**config.mk**
```make
export PLATFORM = asap7
export DESIGN_NAME = alu_result_stage
export DESIGN_NICKNAME = d
export VERILOG_FILES = /design/src/rtl/alu_result_stage.sv
export SDC_FILE = /design/constraint.sdc
export NUM_CORES = 1
export LEC_CHECK = 0
export BUFFER_PORTS_ARGS = -buffer_cell BUFx4_ASAP7_75t_R
export CAP_MARGIN = 0
export CORE_MARGIN = 1
export CORE_UTILIZATION = 37
export CORNER = TC
export DETAILED_ROUTE_END_ITERATION = 10
export HOLD_SLACK_MARGIN = 10.0
export PLACE_DENSITY_LB_ADDON = 0.25
export SLEW_MARGIN = 30
export SYNTH_ARGS = -nofsm -noshare
export SYNTH_HDL_FRONTEND = slang
export SYNTH_SLANG_ARGS = --single-unit
```
**constraint.sdc**
```tcl
# times in ps, capacitances in fF
create_clock -name clk -period 305 [get_ports clk]
set_input_delay 30.5 -clock clk [delete_from_list [all_inputs] [get_ports clk]]
set_output_delay 30.5 -clock clk [all_outputs]
set_load 5 [all_outputs]
```
**src/rtl/alu_result_stage.sv**
```systemverilog
// alu_result_stage: registered 2-entry skid FIFO behind the ALU.
// Screens illegal ops on push, commits flags/err/retire count on pop.
//
// Ports:
//   clk, rst          clock, synchronous active-high reset
//   in_valid/in_ready ALU-side handshake (in_ready is registered)
//   in_result, in_b   ALU result and operand B (div/mod-by-zero check)
//   in_sel            ALU opcode that produced in_result
//   in_rd, in_wb_en   destination register and write enable
//   in_flag_en        commit the flags on retire
//   in_Z/O/Ca/Neg     ALU flags
//   out_valid/ready   writeback-side handshake
//   out_result/rd     head entry payload
//   out_wb_en/err     head write enable after screening, illegal marker
//   flag_Z/O/Ca/Neg   architectural flag register
//   err_sticky/clr    sticky illegal-op indicator and its clear
//   retired_cnt       wrapping count of retired entries
module alu_result_stage #(
    parameter int N      = 6,
    parameter int REG_AW = 4,
    parameter int CNT_W  = 16
) (
    input  logic              clk,
    input  logic              rst,
    input  logic              in_valid,
    output logic              in_ready,
    input  logic [N-1:0]      in_result,
    input  logic [N-1:0]      in_b,
    input  logic [3:0]        in_sel,
    input  logic [REG_AW-1:0] in_rd,
    input  logic              in_wb_en,
    input  logic              in_flag_en,
    input  logic              in_Z,
    input  logic              in_O,
    input  logic              in_Ca,
    input  logic              in_Neg,
    output logic              out_valid,
    input  logic              out_ready,
    output logic [N-1:0]      out_result,
    output logic [REG_AW-1:0] out_rd,
    output logic              out_wb_en,
    output logic              out_err,
    output logic              flag_Z,
    output logic              flag_O,
    output logic              flag_Ca,
    output logic              flag_Neg,
    output logic              err_sticky,
    input  logic              err_clr,
    output logic [CNT_W-1:0]  retired_cnt
);

    typedef struct packed {
        logic [N-1:0]      result;
        logic [REG_AW-1:0] rd;
        logic              wb_en;
        logic              flag_en;
        logic              err;
        logic              z;
        logic              o;
        logic              ca;
        logic              neg;
    } entry_t;

    entry_t             mem_q [2];
    entry_t             mem_d [2];
    logic [1:0]         count_q, count_d;
    logic               wr_ptr_q, wr_ptr_d;
    logic               rd_ptr_q, rd_ptr_d;
    logic               valid_q, valid_d;
    logic               ready_q, ready_d;
    logic [3:0]         flags_q, flags_d;
    logic               err_q, err_d;
    logic [CNT_W-1:0]   cnt_q, cnt_d;

    entry_t             head;
    entry_t             new_entry;
    logic               illegal;
    logic               push;
    logic               pop;

    assign head = mem_q[rd_ptr_q];
    assign push = in_valid & ready_q;
    assign pop  = valid_q & out_ready;

    // Div/mod by zero, or an opcode beyond the defined range.
    always_comb begin
        illegal = (((in_sel == 4'b0011) || (in_sel == 4'b0100))
                   && (in_b == '0))
                  || (in_sel > 4'b1010);
    end

    always_comb begin
        new_entry         = '0;
        new_entry.result  = in_result;
        new_entry.rd      = in_rd;
        new_entry.wb_en   = in_wb_en & ~illegal;
        new_entry.flag_en = in_flag_en & ~illegal;
        new_entry.err     = illegal;
        new_entry.z       = in_Z;
        new_entry.o       = in_O;
        new_entry.ca      = in_Ca;
        new_entry.neg     = in_Neg;
    end

    always_comb begin
        mem_d[0] = mem_q[0];
        mem_d[1] = mem_q[1];
        wr_ptr_d = wr_ptr_q;
        rd_ptr_d = rd_ptr_q;
        count_d  = count_q;
        if (push) begin
            mem_d[wr_ptr_q] = new_entry;
            wr_ptr_d        = ~wr_ptr_q;
        end
        if (pop) begin
            rd_ptr_d = ~rd_ptr_q;
        end
        if (push && !pop) begin
            count_d = count_q + 2'd1;
        end else if (pop && !push) begin
            count_d = count_q - 2'd1;
        end
        valid_d = (count_d != 2'd0);
        ready_d = (count_d != 2'd2);
    end

    // Committed state moves only on retire, so it follows program order.
    always_comb begin
        flags_d = flags_q;
        err_d   = err_q;
        if (err_clr) begin
            err_d = 1'b0;
        end
        if (pop) begin
            if (head.flag_en) begin
                flags_d = {head.z, head.o, head.ca, head.neg};
            end
            if (head.err) begin
                err_d = 1'b1;
            end
        end
        cnt_d = cnt_q + {{(CNT_W-1){1'b0}}, pop};
    end

    always_ff @(posedge clk) begin
        if (rst) begin
            mem_q[0] <= '0;
            mem_q[1] <= '0;
            wr_ptr_q <= 1'b0;
            rd_ptr_q <= 1'b0;
            count_q  <= 2'd0;
            valid_q  <= 1'b0;
            ready_q  <= 1'b1;
            flags_q  <= 4'd0;
            err_q    <= 1'b0;
            cnt_q    <= '0;
        end else begin
            mem_q[0] <= mem_d[0];
            mem_q[1] <= mem_d[1];
            wr_ptr_q <= wr_ptr_d;
            rd_ptr_q <= rd_ptr_d;
            count_q  <= count_d;
            valid_q  <= valid_d;
            ready_q  <= ready_d;
            flags_q  <= flags_d;
            err_q    <= err_d;
            cnt_q    <= cnt_d;
        end
    end

    assign in_ready    = ready_q;
    assign out_valid   = valid_q;
    assign out_result  = head.result;
    assign out_rd      = head.rd;
    assign out_wb_en   = head.wb_en;
    assign out_err     = head.err;
    assign flag_Z      = flags_q[3];
    assign flag_O      = flags_q[2];
    assign flag_Ca     = flags_q[1];
    assign flag_Neg    = flags_q[0];
    assign err_sticky  = err_q;
    assign retired_cnt = cnt_q;

endmodule

```
==> run_results.csv, run 1 <==
group,metric,value,unit
route,initialDrtViolationCount,34,
power_and_ir_drop,p_int,0.4907,mW
placement,io_buffers,65,
placement,placed_cells,451,
route,wl_per_cell,1.526,um
setup_path,crit_path_max_fanout,10,
setup_path,critical_path_arrival,247,ps
cts,cts.clk_slew.worst_paths,29,ps
cts,cts.path.max_buffers,2,
synth,yosysTopAreaCell,"DFFHQNx1",
route,detail_route.vias_per_cell,5.949,
power_and_ir_drop,switchingPower,0.2383,mW
synth,syn_nets,356,
floorplanning,core_area,108.0,um2
cts,cts_buffers,9,
power_and_ir_drop,pwr-share-seq,0.432,
timing,finalSetupViolCount,0,
power_and_ir_drop,comb_power_share,0.386,
power_and_ir_drop,clockPowerShare,0.183,
power_and_ir_drop,p_sw_frac,0.3269,
setup_path,crit_buf_inv,2,
synth,avgSynthCellArea,0.1271,um2
final_layout,fin_util,0.4842,
final_layout,syn_to_final_growth,26.65,%
power_and_ir_drop,finalPower,0.7291,mW
setup_path,start_kind,"register",
timing,skew,5.099,ps
setup_path,slowest_delay,83,ps
job,max_cap_violations,0,
power_and_ir_drop,vdd_ir_drop_max,4016,uV
floorplanning,io-pin-count,66,
synth,synth_area,41.31,um2
global_routing,grt_pass1_wl,1.235,mm
route,ant_nets,0,
cts,htreeDepth,3,
global_routing,grt-ovfl-total,0,
route,vias,2909,
timing,final.setup.tns,0,ps
cts,cts-root-buf,"BUFx2",
synth,yosys.area.top_type_share,0.4377,
setup_path,worstSetupPathType,"reg2out",
power_and_ir_drop,p_leak,50.94,nW
route,dr.pass1.iters,3,
timing,min_period_over_period,0.9088,
cts,cts_tree,"built",
setup_path,cpMaxStageDelayCell,"DFFHQNx2",
route,drt-total-wl,746,um
setup_path,cp_cell_sequence,"BUFx6f > NAND2x1 > OA21x2 > BUFx4",
final_layout,fillers,569,
synth,synth_cells,325,
setup_path,crit_required,275,ps
setup_path,critPathTopFamily,"flip-flops",
timing,max_freq,3.608,GHz
final_layout,fin_cells,489,
final_layout,diodes,0,
cts,clock-sinks,62,
floorplanning,start_util,0.3823,
synth,synth_cell_types,24,
route,drc,0,
synth,ys.warnings.count,1,
route,dr_wl_m4,54,um
placement,gp_congestion,0.5344,
synth,yosysSeqAreaShare,0.4377,
timing,hold_violations,0,
floorplanning,die_area,157.9,um2
global_routing,grt.total_usage,0.05909,
setup_path,worst_setup_path_end_kind,"output pin",
hold_path,hold_path.class,"in2reg",
floorplanning,dieWidth,12.57,um
floorplanning,die_h,12.57,um
synth,synth_seq_cells,62,
placement,postPlaceCellArea,49.35,um2
timing,relSlewSlack,0.6813,
timing,fin_crit,277.2,ps
global_routing,grt_start_max_net_pins,29,
final_layout,nets,441,
route,wl_m2,305,um
placement,post-dp-hpwl,543.9,um
synth,synth_area_leaders,"DFFHQNx1 44%, OA211x2 9.6%, NAND2x1 7.0%, INVx1 5.2%, BUFx2 4.8%",
final_layout,drive_above_1_share,0.4843,
global_routing,grt_pass1_vias,2839,
timing,rsz0062_at_grt,"false",
timing,tightestPinTransition,102.0,ps
floorplanning,row_count,38,
final_layout,stdcell_area,52.31,um2
route,wl_m3,352,um
timing,finalMaxSlewViolations,0,
run_status,status,"finished, final reports clean",
power_and_ir_drop,power.density,13940,nW/um2
cts,insertion_delay,61,ps
## worst register-to-register path, stage by stage, from the launching register on
cell	delay (ps)
DFFHQNx1	71
OR4x1	51
OR5x1	56
OR4x1	48
XNOR2x1	17
AND2x4	20
## worst paths after layout
check,start,to,slack (ps),cells after the start
worst min-delay path,out_ready,retired_cnt[0]$_SDFF_PP0_,17,3
worst max-delay path,register,out_err,28,4
worst max register to register,retired_cnt[5]$_SDFF_PP0_,retired_cnt[15]$_SDFF_PP0_,30,5
worst min register to register,mem_q[1][4]$_SDFFE_PP0P_,mem_q[1][4]$_SDFFE_PP0P_,65,2
## power by group through the flow
stage | Clock [mW] | Sequential [mW] | Combinational (mW)
floorplan | 0 | 0.321 | 0.222
global placement | 0 | 0.327 | 0.271
detailed placement | 0 | 0.327 | 0.272
CTS | 0.136 | 0.317 | 0.277
global route | 0.144 | 0.316 | 0.294
finish | 0.133 | 0.315 | 0.281
## timing repair
item / CTS / global route
setup buffers: 0 / 3
setup endpoints to repair: 3 / 1
pin swaps: 0 / 0
hold endpoints to repair: 24 / 1
resized for setup: 1 / 0
hold buffers: 20 / 1
## area by class of cell
cell class,count,area (um2),share of cell area
multi-input cells,186,19.03,0.3637
clock buffers,13,1.079,0.02062
flip-flops and latches,62,18.09,0.3459
well taps,76,2.216,0.04236
repair buffers,102,9.681,0.1851
inverters,49,2.143,0.04097
clock inverters,1,0.07290,0.001394
## registers in the layout (all words and copies together) (netlist names), named ones only
signal       count
count_q          2
err_sticky       1
flags_q          4
in_ready         1
mem_q           34
out_valid        1
rd_ptr_q         1
retired_cnt     16
wr_ptr_q         1
## through the flow
step | setup WS, ps | hold WS [ps]
finish | 27.82 | 16.87
global route | 12.57 | 11.97
CTS | 9.236 | 10.85
detailed placement | 26.05 | 54.88
global placement | 28.30 | 54.47
floorplan | 39.81 | 46.09
## cells by family after synthesis
family / synth area share
AND/OR/NAND/NOR: 0.2181
XOR/XNOR: 0.04342
buffers and inverters: 0.1017
flip-flops: 0.4377
AO/OA/AOI/OAI: 0.1991
## cells in the final DEF (no fill, tap or decap), types with 2 or more instances in the layout
cell type | Yosys | layout
AO21x1 | 13 | 13
XNOR2x1 | 2 | 2
OR4x1 | 7 | 7
OR3x1 | 8 | 8
BUFx3 | 1 | 14
OR2x2 | 16 | 16
NOR2x1 | 6 | 6
BUFx2 | 27 | 33
INVx1 | 49 | 49
AOI21x1 | 5 | 5
OA21x2 | 12 | 12
BUFx6f | 0 | 2
BUFx4 | 0 | 65
DFFHQNx1 | 62 | 61
AND2x2 | 11 | 11
NAND2x1 | 33 | 33
XNOR2x2 | 8 | 8
OAI21x1 | 4 | 4
AO32x1 | 6 | 6
AND3x1 | 16 | 16
OA211x2 | 34 | 34
## synth_stat cells
cell type	n
OA211x2	34
OA21x2	12
OAI21x1	4
OR5x1	1
DFFHQNx1	62
AND3x1	16
AO221x1	1
OR4x1	7
XNOR2x1	2
AO32x1	6
AO21x1	13
AND2x4	1
OR3x1	8
OR2x2	16
NOR2x1	6
AND2x2	11
AOI21x1	5
INVx1	49
XOR2x2	1
NAND2x1	33
XNOR2x2	8
BUFx2	27
NAND3x1	1
BUFx3	1
## layer usage
layer  vias to the layer above  track usage  share of wire
M1                        1232            -              -
M2                        1503       0.1240           0.41
M3                         128       0.1103           0.47
M4                          46      0.02811          0.072
M5                           0      0.02875          0.046
M6                           0            0              0
M7                           -            0              0
Note: power is estimated with default switching activity, not from simulation.
==> run 2, diff against run 1 <==
clock period = 300 ps   (was 305 ps; I/O delays follow)
==> run 2 against run 1 <==
Routed wire length grew 2.4%. Sequential cell count is the same. Clock power grew 23%. Non-clock buffer count grew 1. Final cell count grew 0.61%. Worst hold slack gained 1.2 ps. First-iteration DRC count grew 38%. Register-to-register slack lost 4 ps. Largest power group unchanged.
==> run_results.csv, run 2 (same netlist as run 1, synthesis figures left out) <==
group,metric,value,unit
job,max_cap_violations,0,
hold_path,hold_path_depth,3,
global_routing,grt.total_usage,0.06130,
setup_path,crit_required,270,ps
cts,cts_buffers,9,
global_routing,grt_start_max_net_pins,30,
hold_path,hold_path.class,"in2reg",
timing,final.setup.tns,0,ps
cts,clock-sinks,62,
cts,cts.clk_slew.worst_paths,35,ps
timing,tightestPinTransition,99.67,ps
final_layout,syn_to_final_growth,27.82,%
route,wl_per_cell,1.553,um
cts,cts_tree,"built",
cts,cts-root-buf,"BUFx2",
route,detail_route.vias_per_cell,6.057,
run_status,status,"finished, final reports clean",
global_routing,grt_pass1_vias,2892,
route,initialDrtViolationCount,47,
final_layout,final_common_cell,"BUFx4",
floorplanning,io-pin-count,66,
floorplanning,dieWidth,12.57,um
placement,io_buffers,65,
placement,gp_congestion,0.5344,
route,dr.pass1.iters,4,
timing,max_freq,3.597,GHz
timing,min_period_over_period,0.9267,
floorplanning,start_util,0.3823,
final_layout,largest_reg_flops,34,
timing,rsz0062_at_grt,"false",
floorplanning,row_count,38,
final_layout,largest_register,"mem_q",
power_and_ir_drop,power.density,14590,nW/um2
cts,htreeDepth,3,
setup_path,worst_setup_path_end_kind,"output pin",
setup_path,critical_path_arrival,248,ps
route,vias,2980,
timing,hold_violations,0,
cts,cts.path.max_buffers,2,
cts,insertion_delay,63,ps
power_and_ir_drop,finalPower,0.7701,mW
final_layout,nets,442,
setup_path,crit_path_max_fanout,10,
floorplanning,die_area,157.9,um2
final_layout,drive_above_1_share,0.4880,
timing,finalSetupViolCount,0,
setup_path,start_kind,"register",
placement,post-dp-hpwl,553.5,um
global_routing,grt_pass1_wl,1.281,mm
timing,fin_crit,278.0,ps
setup_path,worstSetupPathType,"reg2out",
timing,finalMaxSlewViolations,0,
global_routing,grt-ovfl-total,0,
route,drt-total-wl,764,um
timing,relSlewSlack,0.6885,
floorplanning,die_h,12.57,um
power_and_ir_drop,p_leak,51.86,nW
route,ant_nets,0,
route,drc,0,
final_layout,mostFrequentLayoutCells,"65 x BUFx4, 61 x DFFHQNx1, 49 x INVx1",
final_layout,diodes,0,
floorplanning,core_area,108.0,um2
power_and_ir_drop,vdd_ir_drop_max,4615,uV
setup_path,rr_worst_depth,6,
timing,skew,5.803,ps
run 2: what timing repair did:
action                                  4_1_cts  5_1_grt
pin swaps                                     0        0
hold buffers                                 22        0
gates resized for setup                       1        0
endpoints found under the setup margin        9        9
setup buffers                                 0        3
hold endpoints to repair                     25        0
run 2: metal layers:
metal  track usage  vias to the layer above  routed length (um)
M7               0                        -                   0
M6               0                        0                   0
M5         0.02799                        0                  35
M4         0.02909                       47                  63
M3          0.1144                      140                 357
M2          0.1302                     1559                 308
M1               -                     1234                   -
run 2: final timing paths:
kind | from | slack (ps) | to
worst max register to register | retired_cnt[3]$_SDFF_PP0_ | 26 | retired_cnt[8]$_SDFF_PP0_
worst max-delay path | register | 22 | out_err
worst min-delay path | in_result[3] | 18 | mem_q[0][14]$_SDFFE_PP0P_
worst min register to register | mem_q[1][4]$_SDFFE_PP0P_ | 65 | mem_q[1][4]$_SDFFE_PP0P_
run 2: through the flow:
step	setup WS, ps	hold slack, ps	instance area (um2)	utilization	std cells
finish	22.00	18.04	52.79	0.4887	492
global route	7.745	10.69	52.79	0.4887	492
CTS	2.650	14.80	52.53	0.4862	489
detailed placement	23.64	54.29	49.41	0.4574	451
global placement	27.00	54.12	49.41	0.4574	451
floorplan	34.81	45.59	41.31	-	325
run 2: final cells by class:
| cell class | instances | area (um2) |
|---|---|---|
| clock inverter | 4 | 0.3208 |
| sequential | 62 | 18.09 |
| fill | 556 | 55.24 |
| clock buffer | 12 | 1.181 |
| multi-input combinational | 186 | 19.03 |
| inverter | 49 | 2.143 |
| tap | 76 | 2.216 |
| timing repair buffer | 103 | 9.812 |
run 2: power by group:
group	total [mW]	internal (mW)	switching, mW
Sequential	0.320	0.297	0.0222
Clock	0.164	0.0699	0.0938
Combinational	0.287	0.147	0.140
Total	0.770	0.514	0.256
run 2: critical path: stages, from the launching register on:
cell      delay (ps)
DFFHQNx2          83
BUFx6f            32
NAND2x1           13
OA21x2            25
BUFx4             30
==> run 3, diff against run 2 <==
ABC_AREA = 1   (was default)
==> run 3 against run 2 <==
Sequential power up 4%. Synthesized area up 7.7%. Combinational power down 4%. Sequential share of layout area down 1.1 points. Critical path depth unchanged. Worst hold slack worse by 2.4 ps. Register-to-register slack better by 29 ps. Clock power up 8%. Power up 2.1%. Global-route usage about the same. Final cell count up 3.7%. Setup slack better by 1.1 ps. Critical path type unchanged. Largest cell class unchanged.
==> run_results.csv, run 3 <==
group,metric,value,unit
run_status,status,"finished, final reports clean",
synth,synth_area_leaders,"DFFHQNx1 41%, NOR2x1 8.3%, OA21x2 8.3%, NAND2x1 6.3%, AO21x1 5.3%",
placement,post-dp-hpwl,575,um
final_layout,nets,458,
floorplanning,die_area,168.1,um2
route,vias,2992,
synth,synth_compound_area_frac,0.2524,
synth,syn_nets,385,
route,initialDrtViolationCount,60,
setup_path,crit_path_max_fanout,18,
final_layout,mostFrequentLayoutCells,"74 x BUFx4, 62 x DFFHQNx1, 43 x INVx1",
global_routing,grt_pass1_wl,1.325,mm
route,wl_m3,379,um
synth,synth_commonest_cells,"62 x DFFHQNx1, 43 x INVx1, 42 x NOR2x1",
placement,place_ws,53.39,ps
placement,gp_congestion,0.5130,
hold_path,min_from,"err_clr",
hold_path,hold_path.class,"in2reg",
power_and_ir_drop,p_sw_frac,0.3287,
global_routing,grt-ovfl-total,0,
global_routing,busiest_layer,"M2",
timing,min_period_over_period,0.9230,
setup_path,critical_path_arrival,247,ps
setup_path,r2r-start,"in_ready$_SDFF_PP1_",
route,dr_wl_m4,54,um
synth,synth_area,44.48,um2
floorplanning,row_count,40,
cts,cts_tree,"built",
timing,timing.hold.ws,15.64,ps
synth,async_flop_share,0,
timing,max_freq,3.612,GHz
cts,cts.clk_slew.worst_paths,20,ps
job,max_cap_violations,0,
global_routing,grt_use_m4,0.02608,
synth,synth_fa_ha_area_frac,0,
timing,relSlewSlack,0.7483,
setup_path,start_kind,"register",
timing,setup_slack,23.11,ps
power_and_ir_drop,p_leak,49.49,nW
final_layout,final_common_cell,"BUFx4",
synth,ys.flop_type,"DFFHQNx1",
hold_path,hold_path_depth,4,
setup_path,regToRegSetupSlack,55,ps
synth,synth_seq_cells,62,
cts,insertion_delay,61,ps
cts,cts_resized,0,
cts,clock-sinks,62,
floorplanning,dieWidth,12.96,um
synth,yosys.area_share.simple,0.2268,
power_and_ir_drop,pwr-share-seq,0.423,
power_and_ir_drop,power.density,14430,nW/um2
floorplanning,core_area,117.8,um2
timing,rsz0062_at_grt,"false",
final_layout,diodes,0,
timing,finalSetupViolCount,0,
cts,htreeDepth,3,
synth,yosysTopAreaCell,"DFFHQNx1",
cts,cts-root-buf,"BUFx4",
final_layout,syn_to_final_growth,22.52,%
global_routing,grt_start_max_net_pins,33,
final_layout,drive_above_1_share,0.4093,
hold_path,worstHoldEndpoint,"err_sticky$_SDFF_PP0_",
global_routing,use_m3,0.1221,
synth,synth_cells,354,
route,wl_per_cell,1.529,um
floorplanning,io-pin-count,66,
synth,synth_cell_types,26,
global_routing,grt_pass1_vias,3070,
timing,skew,3.300,ps
route,ant_nets,0,
power_and_ir_drop,p_int,0.5277,mW
synth,ys.warnings.count,1,
route,detail_route.vias_per_cell,5.867,
timing,finalMaxSlewViolations,0,
synth,synth_comb_area_leader,"compound AO/OA/AOI/OAI gates",
route,wl_m2,308,um
synth,avgSynthCellArea,0.1257,um2
timing,tightestPinTransition,80.53,ps
setup_path,regToRegEndpoint,"mem_q[0][5]$_SDFFE_PP0P_",
placement,io_buffers,65,
synth,yosysSeqAreaShare,0.4064,
power_and_ir_drop,comb_power_share,0.351,
timing,hold_violations,0,
power_and_ir_drop,vdd_ir_drop_max,5090,uV
synth,synth_most_common_cell,"DFFHQNx1",
final_layout,largest_register,"mem_q",
timing,final.setup.tns,0,ps
setup_path,worst_setup_path_end_kind,"output pin",
floorplanning,die_h,12.96,um
global_routing,grt.total_usage,0.06166,
cts,cts_buffers,9,
synth,yosys.area.top_type_share,0.4064,
floorplanning,start_util,0.3776,
setup_path,worstSetupPathType,"reg2out",
timing,fin_crit,276.9,ps
global_routing,m2_usage,0.1252,
cts,cts.path.max_buffers,2,
power_and_ir_drop,clockPowerShare,0.226,
setup_path,crit_required,270,ps
power_and_ir_drop,switchingPower,0.2584,mW
final_layout,largest_reg_flops,34,
route,drt-total-wl,780,um
synth,synth-xor-area-share,0.01082,
route,drc,0,
setup_path,rr_worst_depth,6,
route,dr.pass1.iters,4,
-- run 3: cell count changes after synthesis, moves of 6 or more --
cell,before,now
XNOR2x2,8,0
AO32x1,6,0
OR2x2,16,0
OA211x2,34,14
NOR2x1,6,42
INVx1,49,43
AND3x1,16,10
AOI21x1,5,20
AO21x1,13,27
BUFx2,27,19
OA21x2,12,36
-- run 3: cell families (layout without fill, tap and decap cells) --
group / after synthesis / in the layout
xor gates and xnor gates: 3 / 3
DFF: 62 / 62
AOI/OAI and AO/OA: 107 / 107
and+or+nand+nor: 107 / 107
buffers and inverters: 75 / 151
-- run 3: worst max-delay path by stage --
stage / slack, ps / depth (start not counted) / startpoint / endpoint
detailed placement: 53 / 6 / in_ready$_SDFF_PP1_ / mem_q[0][6]$_SDFFE_PP0P_
floorplan: 62 / 5 / register / out_result[1]
global route: 9 / 4 / register / out_result[5]
global placement: 58 / 6 / in_ready$_SDFF_PP1_ / mem_q[0][5]$_SDFFE_PP0P_
CTS: 18 / 4 / register / out_result[5]
finish: 23 / 4 / register / out_rd[3]
-- run 3: routing by layer --
layer | share of wire | vias up
M7 | 0 | -
M6 | 0 | 0
M5 | 0.047 | 0
M4 | 0.069 | 48
M3 | 0.49 | 111
M2 | 0.39 | 1557
M1 | - | 1276
-- run 3: timing repair --
action	CTS	global route
hold endpoints to repair	38	0
hold buffers	18	0
setup buffers	0	0
-- run 3: critical path, stage by stage, from the launching register on --
cell and delay, ps:
DFFHQNx1 65, BUFx3 44, NOR2x1 17, AO21x1 24
BUFx4 31
-- run 3: through the flow --
step,area [um2],power (mW),instances,utilization
after detailed placement,51.60,0.6180,478,0.4380
after global placement,51.60,0.6164,478,0.4380
after floorplan,44.48,0.5705,354,-
after global routing,54.50,0.8151,510,0.4626
after CTS,54.50,0.7935,510,0.4626
final,54.50,0.7862,510,0.4626
-- run 3: power by group through the flow --
stage	sequential, mW	combinational, mW	clock [mW]
floorplan	0.341	0.229	0
global placement	0.343	0.274	0
detailed placement	0.343	0.275	0
CTS	0.333	0.280	0.181
global route	0.335	0.291	0.189
finish	0.333	0.276	0.177
-- run 3: final cells by class --
type	count	area [um2]
Clock buffer	14	1.589
Fill cell	650	63.31
Inverter	49	2.318
Multi-Input combinational cell	217	21.80
Sequential cell	62	18.08
Tap cell	80	2.333
Timing Repair Buffer	88	8.384
